==> src/rtl/pid_chn_scheduler_pkg.sv <==
// Shared constants and helpers for the PID channel scheduler.
package pid_chn_scheduler_pkg;

    localparam int unsigned DEF_NUM_CHN    = 4;
    localparam int unsigned DEF_DATA_WIDTH = 16;

    // Channel index width; a single-channel build still carries a 1-bit index.
    function automatic int unsigned chn_width(input int unsigned n);
        return (n > 1) ? $clog2(n) : 1;
    endfunction

endpackage

==> src/rtl/pid_chn_scheduler_rr_arbiter.sv <==
// Combinational round-robin arbiter: first request at or above ptr, wrapping to 0.
module pid_chn_scheduler_rr_arbiter
    import pid_chn_scheduler_pkg::*;
#(
    parameter  int unsigned N  = DEF_NUM_CHN,
    localparam int unsigned IW = chn_width(N)
) (
    input  logic [N-1:0]  req_i,
    input  logic [IW-1:0] ptr_i,
    output logic [N-1:0]  gnt_oh_c,
    output logic [IW-1:0] gnt_idx_c,
    output logic          gnt_any_c
);

    // Walk the request vector starting at ptr; the first hit wins.
    always_comb begin
        int unsigned pos;
        logic [IW-1:0] idx;
        gnt_oh_c  = '0;
        gnt_idx_c = '0;
        gnt_any_c = 1'b0;
        pos       = 0;
        idx       = '0;
        for (int unsigned i = 0; i < N; i++) begin
            pos = 32'(ptr_i) + i;
            if (pos >= N) begin
                pos = pos - N;
            end
            idx = IW'(pos);
            if (!gnt_any_c && req_i[idx]) begin
                gnt_any_c      = 1'b1;
                gnt_oh_c[idx]  = 1'b1;
                gnt_idx_c      = idx;
            end
        end
    end

endmodule

==> src/rtl/pid_chn_scheduler.sv <==
// N-channel front end for the shared PID core: latches feedback and setpoints,
// round-robins pending samples onto a valid/ready port, tracks overrun and staleness.
module pid_chn_scheduler
    import pid_chn_scheduler_pkg::*;
#(
    parameter  int unsigned NUM_CHN        = DEF_NUM_CHN,
    parameter  int unsigned DATA_WIDTH     = DEF_DATA_WIDTH,
    parameter  int unsigned TIMEOUT_CYCLES = 1000000,
    localparam int unsigned CHN_WIDTH      = chn_width(NUM_CHN)
) (
    input  logic                          clk,
    input  logic                          rstn,
    input  logic [NUM_CHN-1:0]            rpm_valid_i,
    input  logic [NUM_CHN*DATA_WIDTH-1:0] rpm_data_i,
    input  logic                          tr_valid_i,
    input  logic [CHN_WIDTH-1:0]          tr_chn_i,
    input  logic [DATA_WIDTH-1:0]         tr_data_i,
    input  logic [NUM_CHN-1:0]            chn_en_i,
    input  logic                          tready_i,
    output logic                          data_valid_o,
    output logic [CHN_WIDTH-1:0]          data_chn_o,
    output logic [DATA_WIDTH-1:0]         data_fdb_o,
    output logic [DATA_WIDTH-1:0]         data_ref_o,
    output logic [NUM_CHN-1:0]            overrun_o,
    output logic [NUM_CHN-1:0]            stale_o,
    input  logic [NUM_CHN-1:0]            ovr_clr_i
);

    localparam int unsigned            WDOG_WIDTH = $clog2(TIMEOUT_CYCLES);
    localparam logic [WDOG_WIDTH-1:0]  WDOG_MAX   = WDOG_WIDTH'(TIMEOUT_CYCLES - 1);
    localparam logic [CHN_WIDTH-1:0]   LAST_CHN   = CHN_WIDTH'(NUM_CHN - 1);

    logic [DATA_WIDTH-1:0] rpm_arr [NUM_CHN];

    logic [DATA_WIDTH-1:0] fdb_q  [NUM_CHN];
    logic [DATA_WIDTH-1:0] fdb_d  [NUM_CHN];
    logic [DATA_WIDTH-1:0] ref_q  [NUM_CHN];
    logic [DATA_WIDTH-1:0] ref_d  [NUM_CHN];
    logic [WDOG_WIDTH-1:0] wdog_q [NUM_CHN];
    logic [WDOG_WIDTH-1:0] wdog_d [NUM_CHN];
    logic [NUM_CHN-1:0]    pend_q, pend_d;
    logic [NUM_CHN-1:0]    ovr_q, ovr_d;
    logic [NUM_CHN-1:0]    stale_q, stale_d;
    logic [CHN_WIDTH-1:0]  ptr_q, ptr_d;

    logic                  valid_q, valid_d;
    logic [CHN_WIDTH-1:0]  chn_q, chn_d;
    logic [DATA_WIDTH-1:0] ofdb_q, ofdb_d;
    logic [DATA_WIDTH-1:0] oref_q, oref_d;

    logic [NUM_CHN-1:0]    gnt_oh;
    logic [CHN_WIDTH-1:0]  gnt_idx;
    logic                  gnt_any;
    logic                  load;
    logic [NUM_CHN-1:0]    grant;

    // Unflatten the feedback bus into one word per channel.
    for (genvar k = 0; k < NUM_CHN; k++) begin : g_unflat
        assign rpm_arr[k] = rpm_data_i[k*DATA_WIDTH +: DATA_WIDTH];
    end

    pid_chn_scheduler_rr_arbiter #(
        .N         (NUM_CHN)
    ) u_arb (
        .req_i     (pend_q & chn_en_i),
        .ptr_i     (ptr_q),
        .gnt_oh_c  (gnt_oh),
        .gnt_idx_c (gnt_idx),
        .gnt_any_c (gnt_any)
    );

    // The output register accepts a new beat when empty or being consumed.
    assign load  = !valid_q || tready_i;
    assign grant = load ? gnt_oh : '0;

    // Per-channel capture, setpoint, overrun and watchdog state.
    always_comb begin
        pend_d  = pend_q;
        ovr_d   = ovr_q;
        stale_d = stale_q;
        for (int k = 0; k < NUM_CHN; k++) begin
            fdb_d[k]  = fdb_q[k];
            ref_d[k]  = ref_q[k];
            wdog_d[k] = wdog_q[k];

            // Out-of-range channel numbers match no k and are dropped.
            if (tr_valid_i && (tr_chn_i == CHN_WIDTH'(k))) begin
                ref_d[k] = tr_data_i;
            end

            if (rpm_valid_i[k]) begin
                // A fresh sample keeps pend set even if the old one is granted now.
                fdb_d[k]   = rpm_arr[k];
                pend_d[k]  = 1'b1;
                wdog_d[k]  = '0;
                stale_d[k] = 1'b0;
            end else begin
                if (grant[k]) begin
                    pend_d[k] = 1'b0;
                end
                if (wdog_q[k] != WDOG_MAX) begin
                    wdog_d[k] = wdog_q[k] + WDOG_WIDTH'(1);
                end
                if (wdog_d[k] == WDOG_MAX) begin
                    stale_d[k] = 1'b1;
                end
            end

            // Set wins over a simultaneous clear.
            if (ovr_clr_i[k]) begin
                ovr_d[k] = 1'b0;
            end
            if (rpm_valid_i[k] && pend_q[k] && !grant[k]) begin
                ovr_d[k] = 1'b1;
            end
        end
    end

    // Output beat selection and round-robin pointer advance.
    always_comb begin
        valid_d = valid_q;
        chn_d   = chn_q;
        ofdb_d  = ofdb_q;
        oref_d  = oref_q;
        ptr_d   = ptr_q;
        if (load) begin
            valid_d = gnt_any;
            if (gnt_any) begin
                chn_d  = gnt_idx;
                ofdb_d = fdb_q[gnt_idx];
                oref_d = stale_q[gnt_idx] ? '0 : ref_q[gnt_idx];
                ptr_d  = (gnt_idx == LAST_CHN) ? '0 : gnt_idx + CHN_WIDTH'(1);
            end
        end
    end

    // State registers.
    always_ff @(posedge clk or negedge rstn) begin
        if (!rstn) begin
            for (int k = 0; k < NUM_CHN; k++) begin
                fdb_q[k]  <= '0;
                ref_q[k]  <= '0;
                wdog_q[k] <= '0;
            end
            pend_q  <= '0;
            ovr_q   <= '0;
            stale_q <= '0;
            ptr_q   <= '0;
            valid_q <= 1'b0;
            chn_q   <= '0;
            ofdb_q  <= '0;
            oref_q  <= '0;
        end else begin
            fdb_q   <= fdb_d;
            ref_q   <= ref_d;
            wdog_q  <= wdog_d;
            pend_q  <= pend_d;
            ovr_q   <= ovr_d;
            stale_q <= stale_d;
            ptr_q   <= ptr_d;
            valid_q <= valid_d;
            chn_q   <= chn_d;
            ofdb_q  <= ofdb_d;
            oref_q  <= oref_d;
        end
    end

    assign data_valid_o = valid_q;
    assign data_chn_o   = chn_q;
    assign data_fdb_o   = ofdb_q;
    assign data_ref_o   = oref_q;
    assign overrun_o    = ovr_q;
    assign stale_o      = stale_q;

endmodule

==> config.mk <==
export PLATFORM = ihp-sg13g2
export DESIGN_NAME = pid_chn_scheduler
export DESIGN_NICKNAME = d
export VERILOG_FILES = /design/src/rtl/pid_chn_scheduler_pkg.sv /design/src/rtl/pid_chn_scheduler_rr_arbiter.sv /design/src/rtl/pid_chn_scheduler.sv
export SDC_FILE = /design/constraint.sdc
export NUM_CORES = 1
export LEC_CHECK = 0
export CORE_ASPECT_RATIO = 0.9
export CORE_UTILIZATION = 65
export DETAILED_ROUTE_END_ITERATION = 6
export DONT_BUFFER_PORTS = 1
export HOLD_SLACK_MARGIN = 0.1
export PLACE_DENSITY = 0.95
export SLEW_MARGIN = 25
export SYNTH_ARGS = -nofsm -noshare
export SYNTH_HDL_FRONTEND = slang
export SYNTH_SLANG_ARGS = --single-unit
==> constraint.sdc <==
create_clock -name clk -period 3.7 [get_ports clk]
set_clock_uncertainty 0.2 [all_clocks]
set_input_delay 0.37 -clock clk [delete_from_list [all_inputs] [get_ports clk]]
set_output_delay 0.37 -clock clk [all_outputs]
set_load 0.02 [all_outputs]
==> run_results.csv, run 1 <==
group,metric,value,unit
outcome,outcome,"finished, final reports clean",
sta,tightest_slew,0.539,ns
logic_synthesis,syn-cell-area,0.0216,mm2
grt,grt_overflow,0,
clock_network,clock_latency,0.30,ns
setup_path,crit_path_max_fanout,8,
die,dieArea,0.0473,mm2
grt,grt_usage,0.120,
route,wire_per_inst,40.7,um
sta,min_period,2.36,ns
route,drtPass1Iterations,5,
pwr,ir_drop,4440,uV
finish,area_delta_synth_final,15.4,%
logic_synthesis,ys_ff_latch,257,
clock_network,cts_resized,0,
pwr,p_total,8.21,mW
clock_network,numCtsBuffers,42,
clock_network,cts.sinks,257,
route,drt_iter0_drc,687,
die,row_count,45,
route,wl_metal3,18.0,mm
logic_synthesis,syn-mean-instance-area,22.7,um2
run,drv_cap,0,
finish,mostFrequentLayoutCells,"dfrbpq_1 (257), mux2_1 (147), dlygate4sd3_1 (93)",
logic_synthesis,ys_seq_area_frac,0.582,
route,metal4WireLength,2.30,mm
logic_synthesis,synth_flop_cell,"dfrbpq_1",
logic_synthesis,synth_cell_types,36,
place,port_buffers,0,
sta,slew_violations,0,
finish,seqCellArea,0.0126,mm2
setup_path,crit_required,3.68,ns
grt,antenna_found_initial,0,
die,chipWidth,227,um
setup_path,endpoint_kind,"flop",
die,placeableCoreArea,0.0327,mm2
route,drt-total-wl,44.2,mm
grt,grt_max_degree,250,
finish,nFillCells,1038,
setup_path,crit_type,"reg -> reg",
sta,max_slew_margin,0.785,
finish,final_common_cell,"dfrbpq_1",
sta,drv_fanout,0,
die,die_h,208,um
sta,hold_viol,0,
logic_synthesis,yosys_warnings,1,
place,place_congestion,0.537,
setup_path,cp.arrival,2.34,ns
route,antenna_left,0,
logic_synthesis,synthCells,954,
route,drc,0,
clock_network,cts_tree,"done",
finish,multi_input_area,0.00825,mm2
route,routed_via_density,7.66,
pwr,powerDensity,329,mW/mm2
min_path,hold_class,"in -> async",
grt,grt_pass1_wl,65.4,mm
route,wl_metal2,23.9,mm
logic_synthesis,syn-num-nets,1052,
sta,min_period_over_period,0.638,
grt,grt_pass1_vias,8210,
place,hpwl,25.2,mm
clock_network,cts_root_buffer,"buf_8",
die,start_util,0.663,
finish,fin_nets,1178,
sta,tns,0,ns
pwr,leakagePower,729,nW
route,num_vias,8328,
die,io-pin-count,141,
clock_network,clockBufferDepth,3,
finish,drive_gt1_frac,0.0589,
sta,rsz0062_at_grt,"no",
die,well_tap_count,0,
finish,diodes,0,
setup_path,worst_setup_path_start_kind,"flop",
clock_network,clk_pin_slew,0.03,ns
sta,max_freq,424,MHz
sta,finalSetupViolations,0,
clock_network,h-tree-depth,3,
state kept, by name, summed over array words and instances (netlist names):
| name | count |
|---|---|
| data_chn_o | 2 |
| fdb_q | 64 |
| ref_q | 64 |
| data_ref_o | 16 |
| stale_o | 4 |
| pend_q | 4 |
| data_fdb_o | 16 |
| overrun_o | 4 |
| wdog_q | 80 |
| data_valid_o | 1 |
| ptr_q | 2 |
critical path: stages (launching register included):
cell	delay [ns]
dfrbpq_1	0.21
buf_1	0.18
nor3_1	0.11
nor3_2	0.42
buf_2	0.33
buf_1	0.34
mux4_1	0.32
a21o_1	0.13
cell families (layout without fill, tap and decap cells):
kind of cell,Yosys count,count (layout),share of synthesized area
simple gates,276,276,0.117
flops,257,257,0.582
mux,179,179,0.180
buf+inv,90,223,0.0369
compound gates,89,89,0.0426
xor+xnor,63,63,0.0423
synthesized netlist by cell type (9+ instances only):
library cell / number / share of area
a21o_1: 23 / 0.013
a21oi_1: 39 / 0.016
and2_1: 27 / 0.011
buf_1: 31 / 0.010
buf_2: 16 / 0.0067
buf_4: 11 / 0.0074
dfrbpq_1: 257 / 0.58
inv_1: 28 / 0.0070
mux2_1: 147 / 0.12
mux4_1: 32 / 0.056
nand2_1: 46 / 0.015
nand2b_1: 11 / 0.0046
nand3_1: 25 / 0.010
nand4_1: 26 / 0.013
nor2_1: 74 / 0.025
nor2b_1: 12 / 0.0050
nor3_1: 11 / 0.0046
nor4_1: 9 / 0.0045
o21ai_1: 18 / 0.0075
xnor2_1: 34 / 0.023
xor2_1: 29 / 0.019
per-layer routing:
metal,part of all wire,vias to the layer above,GRT usage
Metal5,0.000045,-,0
Metal2,0.54,4152,0.326
Metal4,0.052,2,0.00977
Metal3,0.41,317,0.165
Metal1,-,3857,-
area by class of cell:
class | count | area share
Timing Repair Buffer | 144 | 0.0757
Inverter | 28 | 0.00611
Clock buffer | 50 | 0.0830
Sequential cell | 257 | 0.504
Multi-Input combinational cell | 607 | 0.331
Clock inverter | 1 | 0.000218
through the flow:
stage	std cells	hold slack [ns]	instance area [um2]	setup slack, ns	util
2_1_floorplan	954	0.0646	21600	1.99	-
3_3_place_gp	918	0.0815	21200	1.39	0.649
3_5_place_dp	918	0.0830	21200	1.32	0.649
4_1_cts	1062	0.115	24800	1.41	0.759
5_1_grt	1087	0.105	25000	1.25	0.764
6_report	1087	0.0128	25000	1.34	0.764
where the power goes:
group | internal, mW | total, mW | switching [mW]
registers | 4.25 | 4.59 | 0.337
logic | 0.591 | 0.973 | 0.382
clock network | 1.78 | 2.65 | 0.864
timing repair:
| item | CTS | global route |
|---|---|---|
| endpoints found under the hold margin | 228 | 0 |
| setup buffers | 0 | 0 |
| hold buffers | 93 | 0 |
path summary, 6_finish.rpt:
| check | cells past startpoint | to | startpoint | slack, ns |
|---|---|---|---|---|
| worst max-delay path | 7 | data_ref_o[4]$_DFFE_PN0P_ | ptr_q[1]$_DFFE_PN0P_ | 1.34 |
| worst min-delay path | 0 | fdb_q[6]$_DFFE_PN0P_ | rstn | 0.01 |
| worst max register to register | 7 | data_ref_o[4]$_DFFE_PN0P_ | ptr_q[1]$_DFFE_PN0P_ | 1.34 |
| worst min register to register | 1 | ref_q[61]$_DFFE_PN0P_ | ref_q[61]$_DFFE_PN0P_ | 0.12 |
| max in group asynchronous | 1 | fdb_q[41]$_DFFE_PN0P_ | rstn | 2.67 |
| min in group clk | 1 | ref_q[61]$_DFFE_PN0P_ | ref_q[61]$_DFFE_PN0P_ | 0.12 |
(Power assumes the default switching activity.)
==> run 2, diff against run 1 <==
ABC_AREA = 1   (was not set)
CORE_UTILIZATION = 62   (was 65)
PLACE_DENSITY = 0.94   (was 0.95)
clock period = 2.2 ns   (was 3.7 ns; I/O delays follow)
==> run 2 against run 1 <==
The flow now finishes with violations (negative hold slack, max-fanout violations, negative setup slack). Highest routed layer unchanged. Largest power group unchanged. Wire length up 47%. Combinational power rose to 6.3 times the previous value. Flip-flop and latch count unchanged. Worst setup slack worse by 1.6 ns. Utilization up 3.1 points.
==> run_results.csv, run 2 <==
group,metric,value,unit
grt,antenna_found_initial,0,
logic_synthesis,syn-mean-instance-area,16.3,um2
setup_path,crit_required,2.17,ns
logic_synthesis,syn-cell-area,0.0218,mm2
setup_path,worst_setup_path_start_kind,"flop",
setup_path,endpoint_kind,"flop",
place,placed_cell_area,0.0219,mm2
route,drt-total-wl,65.1,mm
finish,area_delta_synth_final,25.0,%
logic_synthesis,synth_flop_cell,"dfrbpq_1",
logic_synthesis,synthCells,1332,
finish,fin_util,0.796,
logic_synthesis,synth_comb_area_leader,"simple AND/OR/NAND/NOR gates",
logic_synthesis,yosys.area.top_type,"dfrbpq_1",
logic_synthesis,ys_ff_latch,257,
route,drtPass1Iterations,5,
route,drc,0,
place,port_buffers,0,
die,die_h,213,um
logic_synthesis,ys_top_cells_by_area,"dfrbpq_1 (58%), nand2_1 (8.3%), o21ai_1 (7.3%), inv_1 (3.6%), a21oi_1 (3.5%)",
grt,grt_pass1_vias,10900,
grt,grt_pass1_wl,80.6,mm
outcome,violations,"negative hold slack, max-fanout violations, negative setup slack",
pwr,leakagePower,729,nW
sta,hold_viol,82,
die,well_tap_count,0,
clock_network,h-tree-depth,3,
grt,grt_overflow,0,
finish,nFillCells,1014,
place,hpwl,29.6,mm
logic_synthesis,synthXorXnorAreaFrac,0.00600,
route,wire_per_inst,40.8,um
logic_synthesis,syn-num-nets,1430,
logic_synthesis,synthMuxAreaShare,0.0308,
die,dieArea,0.0495,mm2
clock_network,clockBufferDepth,3,
clock_network,cts.sinks,257,
sta,tightest_slew,0.322,ns
clock_network,clk_pin_slew,0.03,ns
min_path,hold_class,"in -> async",
finish,final_common_cell,"dfrbpq_1",
sta,min_period_over_period,1.11,
die,placeableCoreArea,0.0342,mm2
clock_network,cts_tree,"done",
logic_synthesis,ys_top_cells_by_count,"dfrbpq_1 (257), nand2_1 (248), o21ai_1 (176)",
die,io-pin-count,141,
sta,finalSetupViolations,37,
sta,setup_ws,-0.241,ns
finish,largest_reg_flops,80,
clock_network,clock_latency,0.32,ns
die,chipWidth,233,um
pwr,ir_drop,13300,uV
run,drv_cap,0,
finish,largest-register,"wdog_q",
setup_path,cp.arrival,2.41,ns
sta,slew_violations,0,
logic_synthesis,synth_cell_types,30,
logic_synthesis,synth_top_area_share,0.578,
outcome,outcome,"finished with violations",
finish,seqCellArea,0.0126,mm2
clock_network,numCtsBuffers,42,
logic_synthesis,ys_seq_area_frac,0.578,
sta,max_freq,410,MHz
grt,grt_usage,0.139,
route,drt_iter0_drc,1675,
place,place_congestion,0.557,
sta,min_period,2.44,ns
die,row_count,46,
route,num_vias,12600,
logic_synthesis,yosys_warnings,1,
finish,fin_area,0.0272,mm2
setup_path,crit_path_max_fanout,7,
route,antenna_left,0,
finish,diodes,0,
die,start_util,0.636,
route,routed_via_density,7.91,
sta,rsz0062_at_grt,"yes",
sta,drv_fanout,1,
grt,grt_max_degree,258,
finish,fin_nets,1685,
clock_network,cts_root_buffer,"buf_8",
pwr,powerDensity,683,mW/mm2
finish,drive_gt1_frac,0.119,
sta,hold_ws,-0.116,ns
logic_synthesis,synth-compound-area-share,0.126,
finish,multi_input_area,0.00809,mm2
logic_synthesis,synth-simple-area-share,0.197,
finish,mostFrequentLayoutCells,"dfrbpq_1 (254), nand2_1 (211), o21ai_1 (176)",
logic_synthesis,synth_most_common_cell,"dfrbpq_1",
setup_path,crit_type,"reg -> reg",
sta,max_slew_margin,0.871,
finish,top_regs,"wdog_q x80, fdb_q x64, ref_q x64",
-- run 2: worst paths after layout --
path / from / end / slack (ns) / depth (start not counted)
worst max-delay path: ptr_q[0]$_DFFE_PN0P_ / data_fdb_o[6]$_DFFE_PN0P_ / -0.24 / 18
worst min-delay path: rstn / wdog_q[60]$_DFF_PN0_ / -0.12 / 0
worst max register to register: ptr_q[0]$_DFFE_PN0P_ / data_fdb_o[6]$_DFFE_PN0P_ / -0.24 / 18
worst min register to register: wdog_q[51]$_DFF_PN0_ / wdog_q[51]$_DFF_PN0_ / 0.11 / 2
max in group asynchronous: rstn / wdog_q[56]$_DFF_PN0_ / 1.28 / 2
min in group clk: wdog_q[51]$_DFF_PN0_ / wdog_q[51]$_DFF_PN0_ / 0.11 / 2
-- run 2: final cells by class --
cell class	instances	area share
multi-input combinational	862	0.297
clock buffer	50	0.0761
inverter	147	0.0308
clock inverter	1	0.000200
timing repair buffer	277	0.133
sequential	257	0.463
-- run 2: worst max-delay path, stage by stage (launching register included) --
cell      delay (ns)
dfrbpq_2        0.24
inv_4           0.07
nor2_2          0.07
inv_2           0.06
nand2b_2        0.08
o21ai_1         0.28
nand2b_2        0.19
nor2b_2         0.05
nand2_2         0.05
nand3_1         0.10
buf_4           0.12
buf_8           0.08
buf_16          0.07
nor2_2          0.13
buf_8           0.14
nand2_1         0.08
a21oi_1         0.12
a21oi_1         0.08
o21ai_1         0.08
-- run 2: cells by family after synthesis --
group,Yosys count
simple gates,523
compound gates,293
flops,257
buf+inv,213
mux,37
xor+xnor,9
-- run 2: stage by stage --
stage	TNS, ns	std cells	power (mW)	setup slack (ns)
after floorplan	0	1332	10.1	0.273
after global placement	0	1346	11.1	0.0518
after detailed placement	-3.13	1346	11.3	-0.145
after CTS	-0.0126	1526	16.2	-0.0126
after global routing	-6.18	1594	19.0	-0.269
final	-4.76	1594	18.6	-0.241
-- run 2: repair_timing --
action / 4_1_cts / 5_1_grt
hold buffers: 123 / 2
cloned: 0 / 0
endpoints found under the hold margin: 364 / 75
setup buffers: 6 / 44
pin swaps: 5 / 45
gates resized for setup: 20 / 122
setup endpoints to repair: 33 / 50
-- run 2: report_power, final --
part	internal, mW	switching (mW)	total, mW
Sequential	7.29	0.588	7.88
Clock	3.00	1.61	4.61
Combinational	2.49	3.61	6.10
-- run 2: layer usage --
metal,wire (um),track usage
Metal2,28200,0.370
Metal3,24400,0.189
Metal4,12100,0.0204
Metal5,301,0
==> run 3, diff against run 2 <==
CORE_UTILIZATION = 54   (was 62)
PLACE_DENSITY = 0.85   (was 0.94)
==> run 3 against run 2 <==
The flow finishes with violations (negative hold slack). Fmax rose by 13%. Cell area fell by 1.6%. Register-to-register slack improved by 0.28 ns. Combinational power fell by 27%. Clock-buffer cell count did not move. Global-route usage fell by 2.9 points. First-iteration DRC count fell by 46%. Critical endpoint is now overrun_o[2]$_DFFE_PN0P_. Highest routed layer unchanged.
==> run_results.csv, run 3 (synthesis results as in run 2) <==
group,metric,value,unit
outcome,outcome,"finished with violations",
outcome,violations,"negative hold slack",
route,metal4WireLength,4.11,mm
setup_path,crit_path_max_fanout,6,
setup_path,worstRegToRegCells,17,
pwr,p_comb_frac,0.266,
die,chipWidth,247,um
finish,fin_util,0.671,
route,wl_metal3,20.4,mm
sta,max_slew_margin,0.852,
die,io-pin-count,141,
clock_network,cts.sinks,257,
die,well_tap_count,0,
clock_network,cts_root_buffer,"buf_8",
finish,final_common_cell,"dfrbpq_1",
setup_path,crit_required,2.19,ns
sta,max_freq,463,MHz
finish,largest-register,"wdog_q",
route,num_vias,10800,
sta,hold_viol,16,
setup_path,endpoint_kind,"flop",
pwr,switching_power,4.69,mW
finish,layout.cells.non_filler,1588,
setup_path,worst_setup_path_start_kind,"flop",
grt,grt_overflow,0,
setup_path,r2r_setup_slack,0.04,ns
finish,mostFrequentLayoutCells,"dfrbpq_1 (255), nand2_1 (241), o21ai_1 (176)",
clock_network,clock_latency,0.31,ns
pwr,clockPowerShare,0.267,
sta,slew_violations,0,
die,die_h,225,um
finish,largest_reg_flops,80,
pwr,seq_power_share,0.467,
sta,hold_ws,-0.106,ns
finish,nFillCells,1649,
grt,grt_usage,0.110,
grt,antenna_found_initial,1,
setup_path,crit_path_max_incr_delay,0.39,ns
route,drc,0,
finish,fin_nets,1679,
run,drv_cap,0,
sta,min_period,2.16,ns
finish,area_delta_synth_final,23.0,%
route,wire_per_inst,31.1,um
place,hpwl,29.0,mm
clock_network,h-tree-depth,3,
grt,grt_max_degree,217,
finish,top_regs,"wdog_q x80, fdb_q x64, ref_q x64",
clock_network,clk_pin_slew,0.03,ns
route,drt_iter0_drc,909,
setup_path,path_cells,"inv_4 -> nor2_2 -> inv_1 -> nand2b_2 -> nand2_2 -> o21ai_1 -> buf_2 -> nand2b_1 -> nor2b_2 -> nand2_1 -> o21ai_1 -> nand2_1 -> nand3_1 -> nand2_1 -> nand3_1 -> o21ai_1 -> dlygate4sd3_1",
finish,diodes,0,
die,start_util,0.545,
die,row_count,50,
route,drtPass1Iterations,4,
pwr,ir_drop,7190,uV
setup_path,cpMaxStageDelayCell,"dlygate4sd3_1",
pwr,internal_power,12.0,mW
pwr,leakagePower,1070,nW
min_path,hold_class,"in -> async",
sta,drv_fanout,0,
route,antenna_left,0,
finish,drive_gt1_frac,0.0781,
setup_path,r2r-start,"ptr_q[0]$_DFFE_PN0P_",
clock_network,numCtsBuffers,42,
clock_network,clockBufferDepth,3,
sta,finalSetupViolations,0,
sta,min_period_over_period,0.981,
pwr,powerDensity,625,mW/mm2
grt,grt_pass1_vias,10200,
setup_path,crit_type,"reg -> reg",
place,place_congestion,0.533,
grt,grt_pass1_wl,72.0,mm
sta,tightest_slew,0.372,ns
route,routed_via_density,6.77,
route,drt-total-wl,49.4,mm
setup_path,r2r_end,"overrun_o[2]$_DFFE_PN0P_",
clock_network,cts_tree,"done",
place,port_buffers,0,
place,dp.cells,1346,
pwr,swShare,0.280,
route,wl_metal2,24.9,mm
die,placeableCoreArea,0.0399,mm2
die,dieArea,0.0556,mm2
setup_path,cp.arrival,2.14,ns
-- run 3: cell count changes in the layout (fill, tap and decap cells not counted), sizes merged --
cell         before  now
buf             205  183
dlygate4sd3     122  138
-- run 3: how the worst max path moves through the flow --
stage / slack, ns / cells past startpoint / to / startpoint
after global routing: -0.05 / 17 / data_fdb_o[5]$_DFFE_PN0P_ / ptr_q[0]$_DFFE_PN0P_
after floorplan: 0.27 / 18 / data_ref_o[10]$_DFFE_PN0P_ / ptr_q[0]$_DFFE_PN0P_
after CTS: 0.001 / 18 / data_ref_o[1]$_DFFE_PN0P_ / ptr_q[0]$_DFFE_PN0P_
after global placement: 0.08 / 17 / data_ref_o[6]$_DFFE_PN0P_ / ptr_q[0]$_DFFE_PN0P_
final: 0.04 / 17 / overrun_o[2]$_DFFE_PN0P_ / ptr_q[0]$_DFFE_PN0P_
after detailed placement: -0.12 / 16 / data_fdb_o[12]$_DFFE_PN0P_ / ptr_q[0]$_DFFE_PN0P_
-- run 3: final cells by class --
type	count	area (um2)	share of cell area
Clock buffer	50	2070	0.0774
Clock inverter	1	5.44	0.000203
Inverter	147	820	0.0306
Multi-Input combinational cell	862	7890	0.295
Sequential cell	257	12600	0.470
Timing Repair Buffer	271	3400	0.127
-- run 3: timing repair --
item | 4_1_cts | 5_1_grt
gates resized for setup | 14 | 43
endpoints found under the setup margin | 31 | 44
hold buffers | 138 | 0
setup buffers | 3 | 19
pin swaps | 0 | 12
hold endpoints to repair | 252 | 0
-- run 3: metrics by stage --
| stage | cell area [um2] | setup TNS, ns | total power [mW] | setup WS, ns | hold WS (ns) |
|---|---|---|---|---|---|
| final | 26800 | 0 | 16.7 | 0.0419 | -0.106 |
| after global routing | 26800 | -0.669 | 17.3 | -0.0528 | 0.111 |
| after CTS | 26200 | 0 | 16.1 | 0.00131 | 0.100 |
| after detailed placement | 21800 | -1.71 | 11.2 | -0.120 | 0.0818 |
| after global placement | 21800 | 0 | 11.1 | 0.0766 | 0.0774 |
| after floorplan | 21800 | 0 | 10.1 | 0.273 | 0.0676 |
-- run 3: power groups by stage --
stage	sequential, mW	clock (mW)	combinational [mW]
3_5_place_dp	7.84	0	3.36
4_1_cts	7.80	4.43	3.82
5_1_grt	7.87	4.62	4.83
3_3_place_gp	7.83	0	3.23
2_1_floorplan	7.67	0	2.44
6_report	7.81	4.47	4.45
-- run 3: per-layer routing --
metal	up-vias	part of all wire	track usage
Metal5	-	0.0013	0
Metal4	12	0.083	0.0134
Metal3	531	0.41	0.159
Metal2	5125	0.50	0.281
Metal1	5087	-	-
-- run 3: critical path, delay by kind of cell, from the launching register on --
kind | cells | cell delay, ns
buf+inv | 4 | 0.61
simple gates | 10 | 0.81
compound gates | 3 | 0.19
flops | 1 | 0.22
